## src/rtl/bit_packer_for_output.sv

```systemverilog
// Packs LSB-first variable-length code words into bytes for the deflate byte sink.
// Optional: define BIT_PACKER_COUNT_EN to add o_total, the byte count of the current stream.
module bit_packer_for_output #(
  parameter int IN_BITS  = 32,
  parameter int BUF_BITS = 64,
  parameter int LEN_W    = 6
) (
  input  logic               clk,
  input  logic               rstn,
  output logic               i_rdy,
  input  logic               i_en,
  input  logic [IN_BITS-1:0] i_bits,
  input  logic [LEN_W-1:0]   i_len,
  input  logic               i_last,
  input  logic               o_rdy,
  output logic               o_en,
  output logic [7:0]         o_data,
  output logic               o_last
`ifdef BIT_PACKER_COUNT_EN
  ,
  output logic [31:0]        o_total
`endif
);

  localparam int               CNT_W   = $clog2(BUF_BITS + 1);
  localparam logic [CNT_W-1:0] RDY_MAX = CNT_W'(BUF_BITS - IN_BITS);
  localparam logic [CNT_W-1:0] BYTE    = CNT_W'(8);
  localparam logic [LEN_W-1:0] LEN_MAX = LEN_W'(IN_BITS);

  typedef enum logic {FILL, FLUSH} state_t;

  state_t              state_q, state_d;
  logic [BUF_BITS-1:0] buf_q, buf_d;
  logic [CNT_W-1:0]    cnt_q, cnt_d;

  logic                in_fire, out_fire;
  logic [LEN_W-1:0]    len_eff;
  logic [CNT_W-1:0]    take, base;
  logic [BUF_BITS-1:0] word_mask, placed, buf_shift;

  assign i_rdy  = (state_q == FILL) && (cnt_q <= RDY_MAX);
  assign o_en   = (cnt_q >= BYTE) || (state_q == FLUSH);
  assign o_last = (state_q == FLUSH) && (cnt_q <= BYTE);
  // Bits above cnt are zero by construction; the mask makes the pad explicit.
  assign o_data = (cnt_q >= BYTE) ? buf_q[7:0] : (buf_q[7:0] & ~(8'hFF << cnt_q));

  always_comb begin
    // NOTE: every signal written here gets a value before any branch, so no latch is inferred.
    in_fire   = i_en && i_rdy;
    out_fire  = o_en && o_rdy;
    len_eff   = (i_len > LEN_MAX) ? LEN_MAX : i_len;
    take      = (cnt_q >= BYTE) ? BYTE : cnt_q;
    base      = out_fire ? (cnt_q - take) : cnt_q;
    buf_shift = out_fire ? (buf_q >> 8) : buf_q;
    word_mask = ~({BUF_BITS{1'b1}} << len_eff);
    placed    = ({{(BUF_BITS-IN_BITS){1'b0}}, i_bits} & word_mask) << base;
    state_d   = state_q;
    buf_d     = buf_shift;
    cnt_d     = base;
    if (in_fire) begin
      buf_d = buf_shift | placed;
      cnt_d = base + CNT_W'(len_eff);
      if (i_last) state_d = FLUSH;
    end
    // Input is blocked in FLUSH, so this never collides with an input transfer.
    if (out_fire && o_last) begin
      state_d = FILL;
      buf_d   = '0;
      cnt_d   = '0;
    end
  end

  // NOTE: sequential state uses non-blocking assignments so every register samples the same cycle.
  always_ff @(posedge clk or negedge rstn) begin
    if (!rstn) begin
      state_q <= FILL;
      buf_q   <= '0;
      cnt_q   <= '0;
    end else begin
      state_q <= state_d;
      buf_q   <= buf_d;
      cnt_q   <= cnt_d;
    end
  end

`ifdef BIT_PACKER_COUNT_EN
  // done_q remembers that the last byte went out, so the next stream restarts at 1.
  logic done_q;

  always_ff @(posedge clk or negedge rstn) begin
    if (!rstn) begin
      o_total <= '0;
      done_q  <= 1'b0;
    end else if (out_fire) begin
      o_total <= done_q ? 32'd1 : o_total + 32'd1;
      done_q  <= o_last;
    end
  end
`endif

endmodule

```

## config.mk

```make
export PLATFORM = ihp-sg13g2
export DESIGN_NAME = bit_packer_for_output
export DESIGN_NICKNAME = d
export VERILOG_FILES = /design/src/rtl/bit_packer_for_output.sv
export SDC_FILE = /design/constraint.sdc
export NUM_CORES = 1
export LEC_CHECK = 0
export ABC_AREA = 0
export BUFFER_PORTS_ARGS = -buffer_cell sg13g2_buf_2
export CORE_MARGIN = 24
export CORE_UTILIZATION = 60
export CTS_CLUSTER_DIAMETER = 30
export DETAILED_ROUTE_END_ITERATION = 10
export PLACE_DENSITY = 0.91
export SKIP_CTS_REPAIR_TIMING = 1
export SLEW_MARGIN = 0
export SYNTH_ARGS = -nofsm -noshare
export SYNTH_HDL_FRONTEND = slang
export SYNTH_SLANG_ARGS = --single-unit
```

## constraint.sdc

```tcl
create_clock -name clk -period 2.3 [get_ports clk]
set_input_delay 0.46 -clock clk [delete_from_list [all_inputs] [get_ports clk]]
set_output_delay 0.46 -clock clk [all_outputs]
set_load 0.05 [all_outputs]
```

==> results of run 1 <==
-- cell type report --
cell class | instances | area share
multi-input cells | 710 | 0.566
flip-flops and latches | 72 | 0.248
repair buffers | 200 | 0.117
clock buffers | 17 | 0.0526
inverters | 35 | 0.0134
clock inverters | 8 | 0.00306
-- placed cells by master (no fill, tap or decap), drive strengths merged --
cell / count
mux2: 46
nor3: 33
buf: 217
dfrbpq: 72
nand3b: 2
nand2b: 10
a21oi: 79
or2: 23
a21o: 29
and2: 39
xnor2: 7
o21ai: 105
inv: 43
or4: 3
a221oi: 38
xor2: 2
nand4: 8
mux4: 30
and4: 3
nor2b: 8
a22oi: 40
nor2: 68
or3: 3
nor4: 13
nand3: 31
and3: 7
nand2: 83
-- worst max path at each step --
stage | depth (start not counted) | slack, ns | endpoint
6_report | 13 | 0.12 | buf_q[52]
5_1_grt | 11 | 0.03 | buf_q[32]
4_1_cts | 11 | 0.10 | buf_q[4]
3_5_place_dp | 11 | 0.09 | buf_q[4]
3_3_place_gp | 10 | 0.12 | buf_q[59]
2_1_floorplan | 10 | 0.43 | buf_q[24]
-- stage by stage --
step | hold slack, ns | util | total power, W | std cells
after global placement | 0.303 | 0.660 | 0.00684 | 1016
final | 0.337 | 0.700 | 0.00868 | 1042
after floorplan | 0.288 | - | 0.00585 | 908
after global routing | 0.354 | 0.700 | 0.00904 | 1042
after detailed placement | 0.315 | 0.660 | 0.00696 | 1016
after CTS | 0.327 | 0.699 | 0.00852 | 1041
-- cell usage after synthesis (all sizes together) (23+ instances only) --
cell type	count
a21o	29
a21oi	79
a221oi	38
a22oi	40
and2	39
buf	91
dfrbpq	72
inv	35
mux2	46
mux4	30
nand2	83
nand3	31
nor2	68
nor3	33
o21ai	105
or2	23
-- per-layer routing --
| metal | part of all wire | track usage | vias up |
|---|---|---|---|
| Metal2 | 0.43 | 0.305 | 3725 |
| Metal1 | - | - | 3661 |
| Metal3 | 0.45 | 0.193 | 702 |
| Metal5 | 0.0064 | 0.00142 | - |
| Metal4 | 0.12 | 0.00972 | 35 |
-- power breakdown --
part           switching [W]  internal [W]
registers           0.000216       0.00238
clock network       0.000440       0.00105
logic                0.00274       0.00186
-- kinds of logic after synthesis --
group                  Yosys count
buffers and inverters          126
multiplexers                    76
flip-flops                      72
AO/OA/AOI/OAI                  291
XOR/XNOR                         9
AND/OR/NAND/NOR                334
-- state kept, by name, indices dropped and copies added (netlist names) --
register / cells
buf_q: 64
cnt_q: 7
state_q: 1
-- tightest hold or removal path, cell delays in order (launching register included) --
cell             delay [ns]
sg13g2_dfrbpq_1        0.17
sg13g2_a22oi_1         0.07
sg13g2_nand2_1         0.05
==> flow_summary.json, run 1 <==
{
  "regArea_sq_um": 3530,
  "finalSetupTns_ns": 0,
  "post-synth-top-area-fraction": 0.277,
  "area_of_the_core_sq_um": 20300,
  "syn_avg_cell_area_sq_um": 14.0,
  "r2r_slack_ns": 0.12,
  "cp.buffers_inverters": 5,
  "synth.area.mux_share": 0.155,
  "layout.cell_area.non_filler_sq_um": 14200,
  "timing.final.setup_violations": 0,
  "worstSetupPathType": "flip-flop to flip-flop",
  "rows": 37,
  "run_status": "finished, violations left",
  "worst_skew_pair_later_pin_latency_ns": 0.30,
  "synthesized_area_fraction_occupied_by_ao_oa_aoi_and_oai_cells": 0.237,
  "detail_route.wl_per_cell_microns": 33.1,
  "well_tap_count": 0,
  "synthXorXnorAreaFrac": 0.0102,
  "timing.fmax_ghz": 0.460,
  "cp.arrival_ns": 2.34,
  "wl_metal4_mm": 4.02,
  "die-area_sq_um": 37600,
  "cts_num_sinks": 72,
  "cts-root-buf": "sg13g2_buf_8",
  "dp_worst_setup_slack_ns": 0.0906,
  "finalMaxSlewViolations": 0,
  "synth_sequential_area_ratio": 0.277,
  "grt_start_max_net_pins": 17,
  "maxSlewHeadroom": 0.822,
  "tightest_slew_ns": 0.447,
  "drt_first_iter_violations": 1008,
  "min_delay_startpoint": "buf_q[60]",
  "drt_first_pass_iters": 5,
  "final_nets": 1079,
  "crit_path_capture_type": "flip-flop",
  "diodes_inserted": 0,
  "power_per_cell_area_nw_per_um2": 609,
  "synth_area_leaders": "sg13g2_dfrbpq_1 (28%), sg13g2_mux4_1 (9.0%), sg13g2_o21ai_1 (7.5%)",
  "metal2_routed_wirelength_after_detailed_routing_mm": 14.9,
  "antenna_found_initial": 0,
  "dominant_combinational_cell_family_by_area_after_synthesis": "compound AO/OA/AOI/OAI gates",
  "layout-drive-gt1-share": 0.103,
  "inserted_clock_buffers": 17,
  "numPortBuffers": 53,
  "fanout_violations": 1,
  "finalClockSkew_ns": 0.00669,
  "max_cap_violations": 0,
  "timing.final.crit_share": 0.946,
  "cp.required_ns": 2.47,
  "timing.critical_path.mode_cell": "sg13g2_buf_1",
  "multiInputGateArea_sq_um": 8070,
  "synthesis.nets": 951,
  "startpoint_type": "flip-flop",
  "crit_path_max_fanout": 8,
  "tritoncts": "built",
  "post-route-min-period_ns": 2.18,
  "starting_density_of_the_core": 0.627,
  "gp_congestion": 0.578,
  "largest_area_contributor_in_the_synthesized_netlist": "sg13g2_dfrbpq_1",
  "crit_path_cell_trace": "nor2_2 -> nand4_1 -> buf_4 -> buf_1 -> buf_1 -> nand2_1 -> buf_8 -> buf_2 -> nor2_1 -> a21oi_1 -> nor3_1 -> a221oi_1 -> o21ai_1",
  "violations": "fanout limit",
  "ys_dominant_reg_cell": "sg13g2_dfrbpq_1",
  "design.portCount": 54,
  "reg2reg_from": "cnt_q[4]",
  "detail_route.drc_violations": 0,
  "routed_wl_mm": 34.5,
  "hp-class": "flip-flop to flip-flop",
  "vias_in_the_first_global_route": 7648,
  "min_to": "buf_q[60]",
  "die_h_microns": 194,
  "post_drt_via_cell_ratio": 7.80,
  "reg2reg_depth": 13,
  "path_delay_family": "buffers and inverters",
  "crit_path_max_incr_delay_ns": 0.25,
  "rsz0062_at_grt": "no",
  "die_outline_width_microns": 194,
  "worst_setup_path_startpoint": "cnt_q[4]",
  "synth_warnings": 1,
  "vdd.ir_drop.worst_mv": 8.02,
  "dp_hpwl_mm": 27.6,
  "clk_pin_slew_worst_paths_ns": 0.03,
  "synth.lib_cells_used.distinct": 35,
  "worst_r2r_endpoint": "buf_q[52]",
  "syn_area_sq_um": 12800,
  "fin_ws_ns": 0.124,
  "crit_path_top_delay_cell": "sg13g2_a221oi_1",
  "layout.filler_cells": 922,
  "grt_pass1_wl_mm": 53.3,
  "area_growth_pct": 11.7,
  "dpl_cell_area_sq_um": 13400,
  "clockBufferDepth": 2,
  "post_synth_and_or_nand_nor_area_fraction": 0.229,
  "htree_num_levels": 4,
  "routed-via-count": 8123,
  "synth-seq-cells": 72,
  "standby_leakage_power_nw": 482,
  "wl_metal3_mm": 15.4,
  "ant_nets": 0,
  "track_usage": 0.124,
  "number_of_cells_on_the_worst_hold_path": 2,
  "globalRoute.totalOverflow": 0,
  "syn-instance-count": 908,
  "timing_hold_violations_final": 0
}
Power figures use the tool's default switching activity.
==> run 2: changes to the inputs <==
--- a/config.mk
+++ b/config.mk
@@ -5,13 +5,14 @@
 export SDC_FILE = /design/constraint.sdc
 export NUM_CORES = 1
 export LEC_CHECK = 0
-export ABC_AREA = 0
+export ABC_AREA = 1
 export BUFFER_PORTS_ARGS = -buffer_cell sg13g2_buf_2
 export CORE_MARGIN = 24
-export CORE_UTILIZATION = 60
+export CORE_UTILIZATION = 55
 export CTS_CLUSTER_DIAMETER = 30
 export DETAILED_ROUTE_END_ITERATION = 10
-export PLACE_DENSITY = 0.91
+export PLACE_DENSITY = 0.85
+export RECOVER_POWER = 100
 export SKIP_CTS_REPAIR_TIMING = 1
 export SLEW_MARGIN = 0
 export SYNTH_ARGS = -nofsm -noshare
==> run 2 against run 1 <==
  * Synthesized cell count up 15%
  * First-iteration DRC count decreased by 44%
  * Worst hold slack got worse by 0.020 ns
  * Sequential power is 3% higher
  * Clock-buffer cell count did not move
  * The flow still finishes with violations (fanout limit)
  * Sequential share of layout area grew 1.7 points
  * Area after synthesis down 8.4%
  * Global-route usage shrank 1.8 points
  * Die area about the same
==> flow_summary.json, run 2 <==
{
  "cp.required_ns": 2.47,
  "netlist_top_cells_count": "sg13g2_nand2_1 (259), sg13g2_nand3_1 (194), sg13g2_a21oi_1 (114), sg13g2_nor2_1 (87), sg13g2_dfrbpq_1 (72)",
  "mostFrequentLayoutCells": "sg13g2_nand2_1 (259), sg13g2_nand3_1 (194), sg13g2_buf_1 (135), sg13g2_a21oi_1 (114), sg13g2_nor2_1 (88)",
  "timing.fmax_ghz": 0.508,
  "detail_route.drc_violations": 0,
  "finalCoreUtilization": 0.656,
  "die-area_sq_um": 37600,
  "inserted_clock_buffers": 17,
  "syn-instance-count": 1046,
  "drt_first_pass_iters": 7,
  "hold-worst-slack_ns": 0.317,
  "gr-usage-metal3": 0.166,
  "synth_warnings": 1,
  "synth.area.mux_share": 0.00466,
  "globalRoute.totalOverflow": 0,
  "synthXorXnorAreaFrac": 0.0112,
  "post_synth_and_or_nand_nor_area_fraction": 0.433,
  "startpoint_type": "flip-flop",
  "largest_area_contributor_in_the_synthesized_netlist": "sg13g2_dfrbpq_1",
  "standby_leakage_power_nw": 499,
  "synthesis.nets": 1089,
  "post_drt_via_cell_ratio": 6.36,
  "vdd.ir_drop.worst_mv": 10.6,
  "layout.cell_area.non_filler_sq_um": 13300,
  "crit_path_max_fanout": 8,
  "hp-class": "flip-flop to flip-flop",
  "design.portCount": 54,
  "well_tap_count": 0,
  "timing.final.crit_share": 0.857,
  "ant_nets": 0,
  "crit_path_cell_trace": "nor3_2 -> nand3_1 -> nand2_1 -> buf_1 -> buf_1 -> buf_1 -> nand2_1 -> nand2_1 -> nand2_1 -> nand3_1 -> nand2_1 -> nand2_1 -> nand2_1 -> nand2_1 -> nand3_1 -> a21oi_1",
  "finalSetupTns_ns": 0,
  "worst_setup_path_startpoint": "cnt_q[4]",
  "ys_dominant_reg_cell": "sg13g2_dfrbpq_1",
  "worst_skew_pair_later_pin_latency_ns": 0.30,
  "drt_first_iter_violations": 568,
  "crit_path_top_delay_cell": "sg13g2_nand3_1",
  "die_outline_width_microns": 194,
  "detail_route.wl_per_cell_microns": 24.1,
  "die_h_microns": 194,
  "rows": 37,
  "largest-register": "buf_q",
  "tightest_slew_ns": 0.318,
  "antenna_found_initial": 0,
  "synth_area_leaders": "sg13g2_dfrbpq_1 (30%), sg13g2_nand2_1 (16%), sg13g2_nand3_1 (15%)",
  "max_cap_violations": 0,
  "vias_in_the_first_global_route": 7254,
  "synth.lib_cells_used.distinct": 30,
  "violations": "fanout limit",
  "crit_path_max_incr_delay_ns": 0.23,
  "syn_area_sq_um": 11700,
  "grt_start_max_net_pins": 17,
  "finalClockSkew_ns": 0.00753,
  "clk_pin_slew_worst_paths_ns": 0.03,
  "final_nets": 1226,
  "global_route.peak_usage_layer": "Metal2",
  "path_delay_family": "simple AND/OR/NAND/NOR gates",
  "final_cell_count_no_fill": 1189,
  "layout-drive-gt1-share": 0.0774,
  "timing.final.setup_violations": 0,
  "layout.filler_cells": 1126,
  "tritoncts": "built",
  "synth_sequential_area_ratio": 0.302,
  "post-synth-top-area-fraction": 0.302,
  "cts-root-buf": "sg13g2_buf_8",
  "global_route.usage.metal4": 0.00408,
  "power_per_cell_area_nw_per_um2": 615,
  "syn_avg_cell_area_sq_um": 11.2,
  "track_usage": 0.105,
  "cp.buffers_inverters": 3,
  "dpl_cell_area_sq_um": 12600,
  "timing.critical_path.mode_cell": "sg13g2_nand2_1",
  "htree_num_levels": 4,
  "reg.largest.list": "buf_q x64, cnt_q x7, state_q x1",
  "timing_hold_violations_final": 0,
  "area_growth_pct": 14.1,
  "maxSlewHeadroom": 0.873,
  "fanout_violations": 1,
  "layout_commonest_cell": "sg13g2_nand2_1",
  "numPortBuffers": 53,
  "rsz0062_at_grt": "no",
  "crit_path_capture_type": "flip-flop",
  "starting_density_of_the_core": 0.575,
  "routed-via-count": 7564,
  "dp_hpwl_mm": 23.7,
  "cp.arrival_ns": 2.14,
  "clockBufferDepth": 2,
  "diodes_inserted": 0,
  "dominant_combinational_cell_family_by_area_after_synthesis": "simple AND/OR/NAND/NOR gates",
  "area_of_the_core_sq_um": 20300,
  "largest_register_ff_count": 64,
  "finalMaxSlewViolations": 0,
  "synth-seq-cells": 72,
  "synthesized_area_fraction_occupied_by_ao_oa_aoi_and_oai_cells": 0.160,
  "reg2reg_from": "cnt_q[4]",
  "synthMostInstantiatedCell": "sg13g2_nand2_1",
  "gp_congestion": 0.546,
  "routed_wl_mm": 28.6,
  "worstSetupPathType": "flip-flop to flip-flop",
  "min_delay_startpoint": "buf_q[63]",
  "placedCellCount": 1164,
  "grt_pass1_wl_mm": 45.7,
  "run_status": "finished, violations left",
  "grt_use_metal2": 0.263,
  "post-route-min-period_ns": 1.97,
  "cts_num_sinks": 72
}
## run 2: cell types whose count changed in the layout (fill, tap and decap cells not counted), moves of 32 or more
cell and delta:
sg13g2_a221oi_1 -37, sg13g2_nand3_1 +163, sg13g2_a22oi_1 -38, sg13g2_nand2_1 +176
sg13g2_a21oi_1 +36, sg13g2_and2_1 -32, sg13g2_o21ai_1 -40, sg13g2_inv_1 +33
sg13g2_mux2_1 -42
## run 2: layout make-up
cell class	count	area, sq um	area share
flip-flops and latches	72	3530	0.264
clock buffers	17	749	0.0562
inverters	75	428	0.0321
repair buffers	186	1480	0.111
multi-input cells	831	7110	0.533
clock inverters	8	43.5	0.00327
## run 2: path summary, 6_finish.rpt
check	slack (ns)	cells past startpoint	endpoint
worst max-delay path	0.33	16	buf_q[28]
worst min-delay path	0.32	2	buf_q[63]
worst max register to register	0.33	16	buf_q[28]
worst min register to register	0.32	2	buf_q[63]
max in group asynchronous	1.11	4	cnt_q[2]
min in group asynchronous	0.38	1	buf_q[3]
## run 2: logic make-up after synthesis
kind of cell / count (synthesis)
multiplexers: 3
buffers and inverters: 143
flip-flops: 72
XOR/XNOR: 9
AND/OR/NAND/NOR: 621
AO/OA/AOI/OAI: 198
## run 2: where the power goes
| part | switching [W] | internal, W |
|---|---|---|
| Combinational | 0.00268 | 0.00135 |
| Sequential | 0.000205 | 0.00247 |
| Clock | 0.000442 | 0.00105 |
| Total | 0.00333 | 0.00487 |
## run 2: per-stage QoR
step           worst slack [ns]  power (W)
2_1_floorplan             0.529    0.00551
3_5_place_dp              0.157    0.00662
6_report                  0.330    0.00820
5_1_grt                   0.118    0.00873
3_3_place_gp              0.262    0.00653
4_1_cts                   0.365    0.00815
## run 2: layer usage
| layer | up-vias | wire length [microns] |
|---|---|---|
| Metal2 | 3449 | 14100 |
| Metal4 | 8 | 1730 |
| Metal3 | 309 | 12700 |
| Metal1 | 3798 | - |
| Metal5 | - | 78 |
## run 2: worst reg2reg max path, delay by kind of cell, from the launching register on
| family | cells | stage delay (ns) |
|---|---|---|
| buffers and inverters | 3 | 0.37 |
| AND/OR/NAND/NOR | 12 | 1.16 |
| flip-flops | 1 | 0.22 |
| AO/OA/AOI/OAI | 1 | 0.09 |
==> run 3: changes to the inputs <==
--- a/config.mk
+++ b/config.mk
@@ -5,7 +5,6 @@
 export SDC_FILE = /design/constraint.sdc
 export NUM_CORES = 1
 export LEC_CHECK = 0
-export ABC_AREA = 1
 export BUFFER_PORTS_ARGS = -buffer_cell sg13g2_buf_2
 export CORE_MARGIN = 24
 export CORE_UTILIZATION = 55
==> run 3 against run 2 <==
  * The run still ends with fanout limit unresolved
  * Cell count down 13%
  * Critical endpoint is now buf_q[52]
  * Highest routed layer unchanged
  * Worst hold slack worse by 0.0040 ns
  * Clock skew up 0.00086 ns
  * Fmax down 9.3%
  * Critical path type unchanged
  * Combinational power up 14%
  * Largest power group unchanged
==> flow_summary.json, run 3 (synthesized netlist as in run 1, its figures left out) <==
{
  "timing_hold_violations_final": 0,
  "worst_skew_pair_later_pin_latency_ns": 0.30,
  "timing.fmax_ghz": 0.460,
  "rsz0062_at_grt": "no",
  "numPortBuffers": 53,
  "crit_path_top_delay_cell": "sg13g2_nor2_1",
  "htree_num_levels": 4,
  "routed-via-count": 8001,
  "reg2reg_from": "cnt_q[2]",
  "finalMaxSlewViolations": 0,
  "grt_start_max_net_pins": 17,
  "drt_first_iter_violations": 804,
  "startpoint_type": "flip-flop",
  "post-route-min-period_ns": 2.17,
  "gp_congestion": 0.556,
  "inserted_clock_buffers": 17,
  "die_outline_width_microns": 200,
  "run_status": "finished, violations left",
  "post_drt_via_cell_ratio": 7.71,
  "drt_first_pass_iters": 5,
  "vias_in_the_first_global_route": 7663,
  "min_to": "buf_q[9]",
  "cts-root-buf": "sg13g2_buf_8",
  "mostFrequentLayoutCells": "sg13g2_buf_1 (111), sg13g2_o21ai_1 (105), sg13g2_nand2_1 (83), sg13g2_a21oi_1 (78)",
  "violations": "fanout limit",
  "crit_path_max_incr_delay_ns": 0.46,
  "crit_path_capture_type": "flip-flop",
  "routed_wl_mm": 33.8,
  "die_h_microns": 200,
  "tightest_slew_ns": 0.556,
  "min_delay_startpoint": "buf_q[9]",
  "crit_path_max_fanout": 8,
  "reg2reg_depth": 8,
  "crit_path_cell_trace": "nor2_1 -> a21oi_1 -> nor4_2 -> nand3_1 -> nor2_1 -> a221oi_1 -> or2_1 -> o21ai_1",
  "r2r_slack_ns": 0.13,
  "vdd.ir_drop.worst_mv": 9.28,
  "largest-register": "buf_q",
  "fanout_violations": 1,
  "finalCoreUtilization": 0.637,
  "hp-class": "flip-flop to flip-flop",
  "hold-worst-slack_ns": 0.313,
  "finalSetupTns_ns": 0,
  "dpl_cell_area_sq_um": 13500,
  "maxSlewHeadroom": 0.778,
  "final_nets": 1075,
  "rows": 39,
  "clockBufferDepth": 2,
  "well_tap_count": 0,
  "design.portCount": 54,
  "diodes_inserted": 0,
  "detail_route.drc_violations": 0,
  "power_per_cell_area_nw_per_um2": 607,
  "worst_r2r_endpoint": "buf_q[52]",
  "clk_pin_slew_worst_paths_ns": 0.03,
  "regArea_sq_um": 3530,
  "global_route.peak_usage_layer": "Metal2",
  "cts_num_sinks": 72,
  "timing.critical_path.mode_cell": "sg13g2_nor2_1",
  "path_delay_family": "simple AND/OR/NAND/NOR gates",
  "layout.filler_cells": 1142,
  "track_usage": 0.114,
  "area_of_the_core_sq_um": 22400,
  "ant_nets": 0,
  "antenna_found_initial": 0,
  "layout-drive-gt1-share": 0.108,
  "layout.cell_area.non_filler_sq_um": 14300,
  "die-area_sq_um": 40100,
  "timing.final.setup_violations": 0,
  "cp.arrival_ns": 2.32,
  "dp_hpwl_mm": 27.5,
  "detail_route.wl_per_cell_microns": 32.6,
  "worstSetupPathType": "flip-flop to flip-flop",
  "standby_leakage_power_nw": 600,
  "tritoncts": "built",
  "reg.largest.list": "buf_q x64, cnt_q x7, state_q x1",
  "cp.required_ns": 2.45,
  "multiInputGateArea_sq_um": 8060,
  "timing.final.crit_share": 0.944,
  "global_route.usage.metal4": 0.0101,
  "finalClockSkew_ns": 0.00840,
  "globalRoute.totalOverflow": 0,
  "layout_commonest_cell": "sg13g2_buf_1",
  "starting_density_of_the_core": 0.569,
  "max_cap_violations": 0,
  "cp.buffers_inverters": 0,
  "area_growth_pct": 12.1,
  "gr-usage-metal3": 0.188,
  "largest_register_ff_count": 64,
  "number_of_cells_on_the_worst_hold_path": 2,
  "grt_pass1_wl_mm": 52.7,
  "grt_use_metal2": 0.268
}
==> run 3: through the flow <==
| step | power (W) | instances | worst slack [ns] |
|---|---|---|---|
| floorplan | 0.00585 | 908 | 0.429 |
| global placement | 0.00692 | 1012 | 0.119 |
| detailed placement | 0.00702 | 1012 | 0.0268 |
| CTS | 0.00855 | 1037 | 0.102 |
| global route | 0.00909 | 1038 | 0.00629 |
| finish | 0.00868 | 1038 | 0.128 |
==> run 3: cell type report <==
cell class / count / area share
inverter: 35 / 0.0133
timing repair buffer: 196 / 0.120
clock inverter: 8 / 0.00305
clock buffer: 17 / 0.0524
sequential: 72 / 0.247
multi-input combinational: 710 / 0.564
==> run 3: worst max path at each step <==
stage,startpoint,end,slack (ns),cells past startpoint
6_report,cnt_q[2],buf_q[52],0.13,8
3_3_place_gp,o_rdy,buf_q[32],0.12,11
5_1_grt,cnt_q[4],buf_q[7],0.006,9
3_5_place_dp,o_rdy,buf_q[27],0.03,10
4_1_cts,cnt_q[4],buf_q[27],0.10,10
2_1_floorplan,i_len[4],buf_q[24],0.43,10
==> run 3: layer usage <==
layer / wire [microns] / vias to the layer above
Metal1: - / 3650
Metal3: 15700 / 632
Metal5: 188 / -
Metal4: 3650 / 18
Metal2: 14200 / 3701
==> run 3: power by group <==
| part | total [W] | internal [W] | switching, W |
|---|---|---|---|
| Clock | 0.00149 | 0.00105 | 0.000443 |
| Sequential | 0.00259 | 0.00238 | 0.000217 |
| Combinational | 0.00459 | 0.00190 | 0.00269 |
| Total | 0.00868 | 0.00532 | 0.00335 |
==> run 3: tightest hold or removal path, delay by kind of cell, from the launching register on <==
family / cells / cell delay [ns]
flip-flops: 1 / 0.18
AO/OA/AOI/OAI: 2 / 0.10
